===== config.mk =====
export PLATFORM = asap7
export DESIGN_NAME = alu_seq
export DESIGN_NICKNAME = d
export VERILOG_FILES = /design/src/rtl/alu_seq.sv
export SDC_FILE = /design/constraint.sdc
export NUM_CORES = 1
export LEC_CHECK = 0
export BUFFER_PORTS_ARGS = -buffer_cell BUFx2_ASAP7_75t_R
export CAP_MARGIN = 10
export CORE_ASPECT_RATIO = 0.8
export CORE_MARGIN = 0.75
export CORE_UTILIZATION = 50
export CORNER = TC
export CTS_BUF_LIST = BUFx8_ASAP7_75t_R BUFx16f_ASAP7_75t_R
export DETAILED_ROUTE_END_ITERATION = 10
export PLACE_DENSITY = 0.81
export SETUP_SLACK_MARGIN = 50.0
export SYNTH_ARGS = -nofsm -noshare
export SYNTH_HDL_FRONTEND = slang
export SYNTH_SLANG_ARGS = --single-unit

===== constraint.sdc =====
# times in ps, capacitances in fF
create_clock -name clk -period 1420 [get_ports clk]
set_clock_uncertainty 20 [all_clocks]
set_input_delay 355 -clock clk [delete_from_list [all_inputs] [get_ports clk]]
set_output_delay 355 -clock clk [all_outputs]
set_load 0.5 [all_outputs]

===== src/rtl/alu_seq.sv =====
// alu_seq: initiator-side sequencer for a 32-bit combinational ALU.
// Accepts commands on a valid/ready interface, drives the ALU for one
// (narrow) or two (wide, carry-chained) passes, and returns a registered
// response together with a persistent carry flag for adc/sbc chains.
//
// Ports:
//   clk, reset                      clock (rising edge), async active-high reset
//   cmd_valid/cmd_ready             command handshake
//   cmd_op/cmd_wide/cmd_a/cmd_b     command payload (narrow ops use [31:0])
//   alu_a/alu_b/alu_op/alu_carry_in operands and op driven to the ALU
//   alu_c/alu_carry_out/
//   alu_is_zero/alu_is_negative     ALU results
//   rsp_valid/rsp_ready             response handshake
//   rsp_c/rsp_carry/rsp_zero/rsp_neg response payload
//   flag_carry                      persistent carry flag
module alu_seq #(
   parameter logic CARRY_INIT = 1'b0
) (
   input  logic        clk,
   input  logic        reset,
   input  logic        cmd_valid,
   output logic        cmd_ready,
   input  logic [7:0]  cmd_op,
   input  logic        cmd_wide,
   input  logic [63:0] cmd_a,
   input  logic [63:0] cmd_b,
   output logic [31:0] alu_a,
   output logic [31:0] alu_b,
   output logic [7:0]  alu_op,
   output logic        alu_carry_in,
   input  logic [31:0] alu_c,
   input  logic        alu_carry_out,
   input  logic        alu_is_zero,
   input  logic        alu_is_negative,
   output logic        rsp_valid,
   input  logic        rsp_ready,
   output logic [63:0] rsp_c,
   output logic        rsp_carry,
   output logic        rsp_zero,
   output logic        rsp_neg,
   output logic        flag_carry
);

   localparam int unsigned DW = 64;
   localparam int unsigned HW = 32;
   localparam int unsigned OW = 8;

   localparam logic [OW-1:0] OP_ADD = OW'(0);
   localparam logic [OW-1:0] OP_ADC = OW'(1);
   localparam logic [OW-1:0] OP_SUB = OW'(2);
   localparam logic [OW-1:0] OP_SBC = OW'(3);
   localparam logic [OW-1:0] OP_XOR = OW'(7);

   typedef enum logic [1:0] {
      IDLE = 2'd0,
      LO   = 2'd1,
      HI   = 2'd2,
      DONE = 2'd3
   } state_t;

   state_t          state_q, state_d;
   logic [OW-1:0]   op_q, op_d;
   logic            wide_q, wide_d;
   logic [DW-1:0]   a_q, a_d;
   logic [DW-1:0]   b_q, b_d;
   logic [HW-1:0]   lo_c_q, lo_c_d;
   logic            lo_carry_q, lo_carry_d;
   logic            lo_zero_q, lo_zero_d;
   logic            lo_neg_q, lo_neg_d;
   logic            cmd_ready_q, cmd_ready_d;
   logic [HW-1:0]   alu_a_q, alu_a_d;
   logic [HW-1:0]   alu_b_q, alu_b_d;
   logic [OW-1:0]   alu_op_q, alu_op_d;
   logic            alu_carry_in_q, alu_carry_in_d;
   logic            rsp_valid_q, rsp_valid_d;
   logic [DW-1:0]   rsp_c_q, rsp_c_d;
   logic            rsp_carry_q, rsp_carry_d;
   logic            rsp_zero_q, rsp_zero_d;
   logic            rsp_neg_q, rsp_neg_d;
   logic            flag_carry_q, flag_carry_d;

   // Next-state and output computation; ALU drive is registered one edge
   // ahead of the pass it belongs to, so it is computed from the state we enter.
   always_comb begin
      state_d        = state_q;
      op_d           = op_q;
      wide_d         = wide_q;
      a_d            = a_q;
      b_d            = b_q;
      lo_c_d         = lo_c_q;
      lo_carry_d     = lo_carry_q;
      lo_zero_d      = lo_zero_q;
      lo_neg_d       = lo_neg_q;
      alu_a_d        = '0;
      alu_b_d        = '0;
      alu_op_d       = '0;
      alu_carry_in_d = 1'b0;
      rsp_valid_d    = rsp_valid_q;
      rsp_c_d        = rsp_c_q;
      rsp_carry_d    = rsp_carry_q;
      rsp_zero_d     = rsp_zero_q;
      rsp_neg_d      = rsp_neg_q;
      flag_carry_d   = flag_carry_q;

      unique case (state_q)
         IDLE: begin
            if (cmd_valid && cmd_ready_q) begin
               op_d           = cmd_op;
               wide_d         = cmd_wide;
               a_d            = cmd_a;
               b_d            = cmd_b;
               state_d        = LO;
               alu_a_d        = cmd_a[HW-1:0];
               alu_b_d        = cmd_b[HW-1:0];
               alu_op_d       = cmd_op;
               alu_carry_in_d = (cmd_op == OP_ADC || cmd_op == OP_SBC) ? flag_carry_q : 1'b0;
            end
         end
         LO: begin
            lo_c_d     = alu_c;
            lo_carry_d = alu_carry_out;
            lo_zero_d  = alu_is_zero;
            lo_neg_d   = alu_is_negative;
            if (wide_q && op_q <= OP_XOR) begin
               state_d  = HI;
               alu_a_d  = a_q[DW-1:HW];
               alu_b_d  = b_q[DW-1:HW];
               // Upper pass of add/sub chains the low-pass carry/borrow
               if (op_q == OP_ADD)      alu_op_d = OP_ADC;
               else if (op_q == OP_SUB) alu_op_d = OP_SBC;
               else                     alu_op_d = op_q;
               alu_carry_in_d = (op_q <= OP_SBC) ? alu_carry_out : 1'b0;
            end else begin
               state_d      = DONE;
               rsp_valid_d  = 1'b1;
               rsp_c_d      = {HW'(0), alu_c};
               rsp_carry_d  = alu_carry_out;
               rsp_zero_d   = alu_is_zero;
               rsp_neg_d    = alu_is_negative;
               flag_carry_d = alu_carry_out;
            end
         end
         HI: begin
            state_d      = DONE;
            rsp_valid_d  = 1'b1;
            rsp_c_d      = {alu_c, lo_c_q};
            rsp_carry_d  = alu_carry_out;
            rsp_zero_d   = lo_zero_q & alu_is_zero;
            rsp_neg_d    = alu_is_negative;
            flag_carry_d = alu_carry_out;
         end
         DONE: begin
            if (rsp_ready) begin
               state_d     = IDLE;
               rsp_valid_d = 1'b0;
            end
         end
         default: state_d = IDLE;
      endcase

      cmd_ready_d = (state_d == IDLE);
   end

   // State and output registers
   always_ff @(posedge clk or posedge reset) begin
      if (reset) begin
         state_q        <= IDLE;
         op_q           <= '0;
         wide_q         <= 1'b0;
         a_q            <= '0;
         b_q            <= '0;
         lo_c_q         <= '0;
         lo_carry_q     <= 1'b0;
         lo_zero_q      <= 1'b0;
         lo_neg_q       <= 1'b0;
         cmd_ready_q    <= 1'b1;
         alu_a_q        <= '0;
         alu_b_q        <= '0;
         alu_op_q       <= '0;
         alu_carry_in_q <= 1'b0;
         rsp_valid_q    <= 1'b0;
         rsp_c_q        <= '0;
         rsp_carry_q    <= 1'b0;
         rsp_zero_q     <= 1'b0;
         rsp_neg_q      <= 1'b0;
         flag_carry_q   <= CARRY_INIT;
      end else begin
         state_q        <= state_d;
         op_q           <= op_d;
         wide_q         <= wide_d;
         a_q            <= a_d;
         b_q            <= b_d;
         lo_c_q         <= lo_c_d;
         lo_carry_q     <= lo_carry_d;
         lo_zero_q      <= lo_zero_d;
         lo_neg_q       <= lo_neg_d;
         cmd_ready_q    <= cmd_ready_d;
         alu_a_q        <= alu_a_d;
         alu_b_q        <= alu_b_d;
         alu_op_q       <= alu_op_d;
         alu_carry_in_q <= alu_carry_in_d;
         rsp_valid_q    <= rsp_valid_d;
         rsp_c_q        <= rsp_c_d;
         rsp_carry_q    <= rsp_carry_d;
         rsp_zero_q     <= rsp_zero_d;
         rsp_neg_q      <= rsp_neg_d;
         flag_carry_q   <= flag_carry_d;
      end
   end

   assign cmd_ready    = cmd_ready_q;
   assign alu_a        = alu_a_q;
   assign alu_b        = alu_b_q;
   assign alu_op       = alu_op_q;
   assign alu_carry_in = alu_carry_in_q;
   assign rsp_valid    = rsp_valid_q;
   assign rsp_c        = rsp_c_q;
   assign rsp_carry    = rsp_carry_q;
   assign rsp_zero     = rsp_zero_q;
   assign rsp_neg      = rsp_neg_q;
   assign flag_carry   = flag_carry_q;

endmodule

==> results of run 1 <==
==> cells in the final DEF, fill, tap and decap left out, drive strengths merged, types with 36 or more instances in the layout <==
cell	n
INV	235
NAND2	41
TIEHI	250
AO32	99
DFFASRHQN	250
OR2	68
BUF	364
OR3	64
AND3	36
OA21	138
==> layout make-up <==
class / count / area, um^2
timing repair buffer: 326 / 24.0
clock inverter: 17 / 1.11
inverter: 219 / 9.67
clock buffer: 38 / 6.65
tap: 118 / 3.44
fill: 1593 / 118
sequential: 250 / 94.8
multi-input combinational: 508 / 51.3
tie: 250 / 10.9
==> registers in the layout, indices dropped and copies added (netlist names) <==
signal	cells
flag_carry	1
cmd_ready	1
a_q	32
rsp_neg	1
alu_carry_in	1
b_q	32
rsp_valid	1
rsp_zero	1
rsp_c	64
alu_op	8
op_q	8
alu_b	32
lo_c_q	32
wide_q	1
state_q	2
lo_zero_q	1
alu_a	32
==> cell families after synthesis <==
logic type	after synthesis	synth area share (%)
buffers and inverters	298	9.95
AOI/OAI and AO/OA	283	19.2
DFF	250	58.4
and+or+nand+nor	225	12.4
other	1	0.0270
==> metal layers <==
layer,track usage (%),share of wire [%],vias to the layer above
M1,-,-,4300
M2,26.9,33,6578
M3,22.3,47,1039
M4,4.36,14,244
M5,3.27,5.4,0
M6,0,0,0
M7,0,0,-
==> per-stage QoR <==
stage          hold slack (ps)  worst slack [ps]
2_1_floorplan             47.2              96.3
5_1_grt                   49.4               839
3_3_place_gp              47.7               768
3_5_place_dp              48.1               767
4_1_cts                   47.7               845
6_report                  47.6               839
==> power breakdown <==
part           total [mW]  leakage [nW]  switching [mW]  internal [mW]
Sequential          0.331          41.7          0.0372          0.294
Clock               0.168          9.76          0.0750         0.0928
Combinational       0.307          87.2           0.155          0.151
==> critical path: stages <==
cell    delay (ps)
BUFx2           17
AND3x4          56
BUFx3           94
AO32x1          51
==> how the worst min path moves through the flow <==
stage | from | endpoint | slack (ps) | cells past startpoint
2_1_floorplan | rsp_c[32]$_DFFE_PP0P_ | rsp_c[32]$_DFFE_PP0P_ | 47 | 2
3_3_place_gp | rsp_c[48]$_DFFE_PP0P_ | rsp_c[48]$_DFFE_PP0P_ | 48 | 2
3_5_place_dp | rsp_c[44]$_DFFE_PP0P_ | rsp_c[44]$_DFFE_PP0P_ | 48 | 2
4_1_cts | rsp_c[44]$_DFFE_PP0P_ | rsp_c[44]$_DFFE_PP0P_ | 48 | 2
5_1_grt | rsp_c[59]$_DFFE_PP0P_ | rsp_c[59]$_DFFE_PP0P_ | 49 | 2
6_report | rsp_c[44]$_DFFE_PP0P_ | rsp_c[44]$_DFFE_PP0P_ | 48 | 2
==> flow_metrics.py, run 1 <==
metrics = {
    "logic_synthesis": {
        "syn_area_um2": 162,
        "synth-main-ff-cell": "DFFASRHQNx1",
        "async_flop_share_pct": 100,
        "synth_top_area_share_pct": 58.4,
        "ys_top_cells_by_area": "DFFASRHQNx1 58%, OA21x2 8.7%, AO32x1 7.1%, INVx1 5.8%, OR2x2 3.6%",
        "synth-seq-area-share_pct": 58.4,
        "synth.distinct_cells": 31,
        "postSynthAreaPerCell_um2": 0.154,
        "syn_inst": 1057,
        "yosysMostFrequentCell": "DFFASRHQNx1",
        "yosysWarningCount": 1,
        "synth.top_cells.by_count": "250 x DFFASRHQNx1, 217 x INVx1, 138 x OA21x2",
        "ys_seq_elements": 250,
        "synth_top_cell_by_area": "DFFASRHQNx1",
    },
    "global_route": {
        "grt-ovfl-total": 0,
        "grt_pass1_vias": 11300,
        "grt_max_degree": 120,
        "grt_pass1_wl_mm": 5.69,
        "grt_use_total_pct": 11.5,
    },
    "place": {
        "place_hpwl_mm": 2.43,
        "dp_cells": 1671,
        "place_area_um2": 194,
        "place.gp.congestion": 0.558,
        "port_buffers": 318,
    },
    "floorplanning": {
        "num_io_pins": 319,
        "core_area_um2": 320,
        "initial_utilization_pct": 50.7,
        "die_area_um2": 381,
        "die_w_um": 21.6,
        "rows": 59,
        "die_y_um": 17.6,
    },
    "setup_path": {
        "arrival_ps": 623,
        "reg2reg_depth": 5,
        "path_max_fanout": 96,
        "required_ps": 1462,
        "path_class": "in2reg",
        "crit_start": "cmd_valid",
        "rr_endpoint": "alu_a[12]$_DFF_PP0_",
        "setup.worst_path.start_class": "input port",
        "cp-endpoint": "alu_a[12]$_DFF_PP0_",
        "end_kind": "register",
        "r2r_start": "state_q[0]$_DFF_PP0_",
        "reg2reg_slack_ps": 910,
    },
    "clocking": {
        "cts_setup_buffers": 0,
        "path_clk_slew_ps": 16,
        "cts_tree": "done",
        "clock_latency_ps": 85,
        "cts-root-buf": "BUFx8",
        "h-tree-depth": 1,
        "cts_sinks": 250,
        "cts_resized": 0,
        "cts_hold_buffers": 0,
        "cts_buffers": 30,
        "cts_buffer_depth": 3,
    },
    "detailed_routing": {
        "ant_nets": 0,
        "dr.pass1.iters": 4,
        "drc": 0,
        "wl_m2_mm": 1.23,
        "drt_iter0_markers": 274,
        "wl_m4_um": 532,
        "wl_m3_mm": 1.73,
        "via_count": 12200,
        "viasPerCell": 7.05,
        "routedWlPerCell_um": 2.13,
        "wl_mm": 3.69,
    },
    "power_and_ir_drop": {
        "power_density_nw_per_um2": 3990,
        "vdd_drop_max_mv": 1.13,
        "p_leak_nw": 139,
        "finalPower_uw": 806,
    },
    "timing": {
        "final_hold_viol_count": 0,
        "fmax_mhz": 1720,
        "slew_headroom_pct": -0.565,
        "finalSetupTns_ps": 0,
        "post-route-period-util_pct": 40.9,
        "setup_viol": 0,
        "slew_viol_final": 9,
        "rsz0062_at_grt": "no",
        "worstMarginPinSlew_ps": 322,
        "post-route-min-period_ps": 581,
    },
    "final_layout": {
        "syn_to_final_growth_pct": 24.4,
        "layout-drive-gt1-share_pct": 36.8,
        "fin_nets": 1761,
        "fin_area_um2": 202,
        "stdcell_count": 1726,
        "utilization_pct": 63.1,
        "num_antenna_cells": 0,
    },
    "worst_hold_path": {
        "hold_path_class": "reg2reg",
    },
    "status": {
        "failed_checks": "max-slew violations",
        "status": "complete, but fails checks",
    },
    "job": {
        "drv_cap": 0,
    },
}
No activity file was read; power rests on OpenSTA's default activity.
==> run 2, diff against run 1 <==
--- a/config.mk
+++ b/config.mk
@@ -5,6 +5,7 @@
 export SDC_FILE = /design/constraint.sdc
 export NUM_CORES = 1
 export LEC_CHECK = 0
+export ABC_AREA = 1
 export BUFFER_PORTS_ARGS = -buffer_cell BUFx2_ASAP7_75t_R
 export CAP_MARGIN = 10
 export CORE_ASPECT_RATIO = 0.8
==> constraint.sdc (replaced) <==
# times in ps, capacitances in fF
create_clock -name clk -period 605 [get_ports clk]
set_clock_uncertainty 20 [all_clocks]
set_input_delay 151.25 -clock clk [delete_from_list [all_inputs] [get_ports clk]]
set_output_delay 151.25 -clock clk [all_outputs]
set_load 0.5 [all_outputs]
==> run 2 against run 1 <==
  * The run now ends clean
  * Routed wire length decreased by 6.2%
  * Final cell count rose by 0.52%
  * Setup slack lost 690 ps
  * Synthesized area increased by 1.0%
  * Via count fell by 7.8%
  * Die area rose by 0.93%
  * Sequential share of layout area shrank 0.73 points
  * Register-to-register slack got worse by 760 ps
  * Combinational power grew to 2.6 times the previous value
  * Critical path type is now reg2reg
==> flow_metrics.py, run 2 <==
metrics = {
    "logic_synthesis": {
        "syn_inst": 1051,
        "synth-seq-area-share_pct": 57.8,
        "ys_seq_elements": 250,
        "yosysWarningCount": 1,
        "synth-compound-area-share_pct": 23.9,
        "synth_comb_area_leader": "compound AO/OA/AOI/OAI gates",
        "ys_top_cells_by_area": "DFFASRHQNx1 58%, OAI21x1 12%, INVx1 5.9%, OAI22x1 5.9%, AO21x1 5.7%",
        "synth_top_area_share_pct": 57.8,
        "async_flop_share_pct": 100,
        "synth-adder-area-share_pct": 0,
        "postSynthAreaPerCell_um2": 0.156,
        "yosysMostFrequentCell": "DFFASRHQNx1",
        "synth-xor-area-share_pct": 0,
        "synth.top_cells.by_count": "250 x DFFASRHQNx1, 222 x INVx1, 168 x OAI21x1",
        "syn_area_um2": 164,
        "synth.distinct_cells": 23,
        "synth_top_cell_by_area": "DFFASRHQNx1",
        "synthSimpleGateAreaFrac_pct": 8.88,
        "synth-main-ff-cell": "DFFASRHQNx1",
    },
    "detailed_routing": {
        "routedWlPerCell_um": 1.99,
        "via_count": 11200,
        "wl_mm": 3.46,
        "drc": 0,
        "drt_iter0_markers": 268,
        "viasPerCell": 6.47,
        "ant_nets": 0,
        "dr.pass1.iters": 4,
    },
    "power_and_ir_drop": {
        "p_leak_nw": 128,
        "power_density_nw_per_um2": 9870,
        "vdd_drop_max_mv": 3.56,
    },
    "setup_path": {
        "crit_path_cell_trace": "INVx3, NAND2x2, OAI21x1, BUFx10, OAI21x1",
        "end_kind": "register",
        "path_max_fanout": 54,
        "arrival_ps": 510,
        "crit_buf_inv": 2,
        "slowest_delay_ps": 85,
        "path_class": "reg2reg",
        "cpLargestDelayFamily": "buffers and inverters",
        "required_ps": 660,
        "slowest_stage": "DFFASRHQNx1",
        "setup.worst_path.start_class": "register",
        "cp_common_cell": "OAI21x1",
    },
    "timing": {
        "finalSetupTns_ps": 0,
        "final_hold_viol_count": 0,
        "setup_viol": 0,
        "fmax_mhz": 2200,
        "slew_headroom_pct": 14.8,
        "rsz0062_at_grt": "no",
        "worstMarginPinSlew_ps": 273,
        "post-route-period-util_pct": 75.3,
        "slew_viol_final": 0,
        "post-route-min-period_ps": 455,
    },
    "clocking": {
        "cts_hold_buffers": 0,
        "cts_resized": 0,
        "clock_latency_ps": 82,
        "cts_tree": "done",
        "path_clk_slew_ps": 15,
        "cts_setup_buffers": 0,
        "h-tree-depth": 1,
        "cts_buffers": 29,
        "cts_sinks": 250,
        "cts_buffer_depth": 3,
        "cts-root-buf": "BUFx8",
    },
    "floorplanning": {
        "core_area_um2": 322,
        "die_w_um": 21.7,
        "num_io_pins": 319,
        "die_area_um2": 385,
        "rows": 59,
        "die_y_um": 17.7,
        "initial_utilization_pct": 50.9,
    },
    "place": {
        "place.gp.congestion": 0.554,
        "port_buffers": 318,
        "place_area_um2": 198,
        "place_hpwl_mm": 2.44,
    },
    "final_layout": {
        "final_common_cell": "BUFx2",
        "fin_nets": 1774,
        "fin_area_um2": 205,
        "largest_reg_flops": 64,
        "num_antenna_cells": 0,
        "layout_common_cells": "318 x BUFx2, 250 x DFFASRHQNx1, 250 x TIEHIx1, 233 x INVx1, 168 x OAI21x1",
        "syn_to_final_growth_pct": 25.1,
        "layout-drive-gt1-share_pct": 23.7,
    },
    "global_route": {
        "grt_pass1_wl_mm": 5.52,
        "grt_max_degree": 138,
        "grt_use_total_pct": 10.8,
        "grt-ovfl-total": 0,
        "grt_pass1_vias": 10900,
    },
    "status": {
        "status": "finished, final reports clean",
    },
    "job": {
        "drv_cap": 0,
    },
    "worst_hold_path": {
        "hold_path_class": "reg2reg",
    },
}
-- run 2: cell count changes after synthesis, moves of 8 or more --
cell     previous run  this run
OR2x2              67         0
AND3x1             35         6
BUFx6f             10         2
OR3x1              64         2
NOR2x1              1       105
BUFx3               2        17
AOI21x1            33         4
AO21x1              6       107
BUFx2              67        40
OAI22x1             0        66
OAI21x1             0       168
AO32x1             99         0
OA21x2            138         2
-- run 2: cell type report --
| class | count | area, um^2 |
|---|---|---|
| Inverter | 227 | 10.1 |
| Sequential cell | 250 | 94.8 |
| Clock inverter | 14 | 0.700 |
| Multi-Input combinational cell | 509 | 53.8 |
| Tie cell | 250 | 10.9 |
| Timing Repair Buffer | 331 | 25.0 |
| Fill cell | 1657 | 117 |
| Tap cell | 118 | 3.44 |
| Clock buffer | 36 | 6.30 |
-- run 2: cell families after synthesis --
kind of cell	Yosys count
AO/OA/AOI/OAI	347
flip-flops	250
buffers and inverters	291
AND/OR/NAND/NOR	162
other	1
-- run 2: per-layer routing --
layer  vias to the layer above  track usage [%]  routed length [um]  part of all wire (%)
M5                           0             4.88                 270                   7.8
M6                           0                0                   0                     0
M4                         263             3.50                 406                    12
M3                         807             20.7                1590                    46
M1                        4145                -                   -                     -
M7                           -                0                   0                     0
M2                        6002             24.9                1190                    34
-- run 2: power breakdown --
group	total, mW	internal (mW)	switching [mW]
Clock	0.374	0.205	0.169
Combinational	0.801	0.339	0.462
Sequential	0.848	0.695	0.153
Total	2.02	1.24	0.785
-- run 2: final timing paths --
path,from,endpoint,slack (ps),cells past startpoint
setup / recovery,state_q[0]$_DFF_PP0_,rsp_c[56]$_DFFE_PP0P_,150,5
hold / removal,a_q[40]$_DFFE_PP0P_,alu_a[8]$_DFF_PP0_,34,1
setup reg to reg,state_q[0]$_DFF_PP0_,rsp_c[56]$_DFFE_PP0P_,150,5
hold reg to reg,a_q[40]$_DFFE_PP0P_,alu_a[8]$_DFF_PP0_,34,1
max in group asynchronous,reset,b_q[41]$_DFFE_PP0P_,321,3
min in group asynchronous,reset,alu_op[5]$_DFF_PP0_,84,2
-- run 2: worst register-to-register path, stage delays in order (launching register included) --
cell	delay (ps)
DFFASRHQNx1	85
INVx3	73
NAND2x2	53
OAI21x1	85
BUFx10	67
OAI21x1	64
-- run 2: per-stage QoR --
step	hold WS, ps	power (mW)	setup slack [ps]	util, %	cells
2_1_floorplan	34.3	1.49	115	-	1300
3_3_place_gp	35.8	1.65	189	61.6	1685
3_5_place_dp	36.5	1.66	183	61.6	1685
4_1_cts	33.9	2.03	180	63.7	1735
5_1_grt	36.1	2.10	153	63.7	1735
6_report	34.3	2.02	150	63.7	1735
==> run 3, diff against run 2 <==
==> constraint.sdc (replaced) <==
# times in ps, capacitances in fF
create_clock -name clk -period 460 [get_ports clk]
set_clock_uncertainty 20 [all_clocks]
set_input_delay 115 -clock clk [delete_from_list [all_inputs] [get_ports clk]]
set_output_delay 115 -clock clk [all_outputs]
set_load 0.5 [all_outputs]
==> run 3 against run 2 <==
  * Sequential share of layout area decreased by 0.18 points
  * Maximum frequency rose by 29%
  * Sequential power up 32%
  * Critical endpoint is now rsp_c[37]$_DFFE_PP0P_
  * Largest cell class unchanged
  * Die area unchanged
==> flow_metrics.py, run 3 (same netlist as run 2, synthesis figures left out) <==
metrics = {
    "detailed_routing": {
        "wl_mm": 3.50,
        "viasPerCell": 6.55,
        "via_count": 11400,
        "wl_m3_mm": 1.65,
        "wl_m4_um": 401,
        "routedWlPerCell_um": 2.01,
        "ant_nets": 0,
        "drt_iter0_markers": 167,
        "dr.pass1.iters": 4,
        "wl_m2_mm": 1.19,
        "drc": 0,
    },
    "power_and_ir_drop": {
        "p_leak_nw": 129,
        "seq_power_share_pct": 41.8,
        "power_density_nw_per_um2": 13000,
        "p_clk_share_pct": 18.7,
        "switchingPower_mw": 1.04,
        "combPwrFrac_pct": 39.5,
        "p_int_mw": 1.64,
        "finalPower_mw": 2.68,
        "vdd_drop_max_mv": 4.22,
        "p_sw_share_pct": 38.8,
    },
    "timing": {
        "slew_viol_final": 0,
        "slew_headroom_pct": 17.2,
        "rsz0062_at_grt": "no",
        "finalSetupTns_ps": 0,
        "setup_viol": 0,
        "final_hold_viol_count": 0,
        "holdWs_ps": 16.8,
        "worstMarginPinSlew_ps": 265,
        "fmax_mhz": 2840,
        "post-route-min-period_ps": 352,
        "post-route-period-util_pct": 76.6,
    },
    "worst_hold_path": {
        "hold_path_class": "in2async",
    },
    "place": {
        "dp_cells": 1692,
        "place_area_um2": 199,
        "place.gp.congestion": 0.547,
        "place_hpwl_mm": 2.52,
        "port_buffers": 318,
    },
    "final_layout": {
        "largest_reg_flops": 64,
        "fin_nets": 1781,
        "num_antenna_cells": 0,
        "syn_to_final_growth_pct": 25.6,
        "layout_common_cells": "318 x BUFx2, 250 x DFFASRHQNx1, 250 x TIEHIx1, 234 x INVx1, 168 x OAI21x1",
        "stdcell_count": 1744,
        "final_common_cell": "BUFx2",
        "fin_area_um2": 206,
        "layout-drive-gt1-share_pct": 24.0,
    },
    "setup_path": {
        "end_kind": "register",
        "crit_start": "state_q[0]$_DFF_PP0_",
        "reg2reg_depth": 4,
        "path_max_fanout": 30,
        "setup.worst_path.start_class": "register",
        "required_ps": 502,
        "rr_endpoint": "rsp_c[37]$_DFFE_PP0P_",
        "path_class": "reg2reg",
        "cp-endpoint": "rsp_c[37]$_DFFE_PP0P_",
        "reg2reg_slack_ps": 108,
        "arrival_ps": 394,
        "r2r_start": "state_q[0]$_DFF_PP0_",
    },
    "global_route": {
        "grt_pass1_vias": 11000,
        "grt-ovfl-total": 0,
        "grt_pass1_wl_mm": 5.60,
        "grt_use_total_pct": 10.9,
        "grt_max_degree": 88,
    },
    "clocking": {
        "cts_resized": 0,
        "cts_buffer_depth": 3,
        "cts-root-buf": "BUFx8",
        "cts_sinks": 250,
        "cts_buffers": 29,
        "path_clk_slew_ps": 15,
        "cts_tree": "done",
        "cts_setup_buffers": 0,
        "clock_latency_ps": 84,
        "h-tree-depth": 1,
        "cts_hold_buffers": 0,
    },
    "floorplanning": {
        "num_io_pins": 319,
        "rows": 59,
        "core_area_um2": 322,
        "die_w_um": 21.7,
        "die_area_um2": 385,
        "initial_utilization_pct": 50.9,
        "die_y_um": 17.7,
    },
    "status": {
        "status": "finished, final reports clean",
    },
    "job": {
        "drv_cap": 0,
    },
}
[run 3: cell types whose count changed in the layout (fill, tap and decap cells not counted), sizes merged]
cell,before,now
BUF,367,375
INV,241,242
[run 3: final cells by class]
cell class,instances,area [um^2]
Fill cell,1656,116
Sequential cell,250,94.8
Multi-Input combinational cell,509,53.8
Timing Repair Buffer,338,25.6
Tie cell,250,10.9
Inverter,227,10.1
Clock buffer,37,6.47
Tap cell,118,3.44
Clock inverter,15,0.700
[run 3: worst max-delay path, stage by stage (launching register included)]
cell	delay, ps
DFFASRHQNx1	84
NAND2x2	60
OAI21x1	75
BUFx6f	56
OAI21x1	21
[run 3: through the flow]
step	utilization [%]	worst slack (ps)
after floorplan	-	84.3
after detailed placement	61.8	79.3
final	64.0	108
after global placement	61.8	84.1
after CTS	64.0	110
after global routing	64.0	95.0
[run 3: routing by layer]
metal | vias up | part of all wire [%] | global-route usage, %
M1 | 4161 | - | -
M2 | 6186 | 34 | 24.4
M3 | 810 | 47 | 21.4
M4 | 270 | 11 | 4.02
M5 | 0 | 7.2 | 4.43
M6 | 0 | 0 | 0
M7 | - | 0 | 0
[run 3: worst min-delay path by stage]
stage / start / endpoint / depth (start not counted)
floorplan: op_q[2]$_DFFE_PP0P_ / alu_op[2]$_DFF_PP0_ / 1
global placement: rsp_c[40]$_DFFE_PP0P_ / rsp_c[40]$_DFFE_PP0P_ / 1
detailed placement: rsp_neg$_DFFE_PP0P_ / rsp_neg$_DFFE_PP0P_ / 1
CTS: alu_is_negative / rsp_neg$_DFFE_PP0P_ / 3
global route: reset / rsp_c[58]$_DFFE_PP0P_ / 2
finish: reset / rsp_c[58]$_DFFE_PP0P_ / 2
[run 3: power groups by stage]
stage / combinational (mW) / sequential [mW] / clock, mW
2_1_floorplan: 0.860 / 1.10 / 0
3_3_place_gp: 1.05 / 1.13 / 0
3_5_place_dp: 1.06 / 1.13 / 0
4_1_cts: 1.06 / 1.12 / 0.505
5_1_grt: 1.12 / 1.13 / 0.528
6_report: 1.06 / 1.12 / 0.500
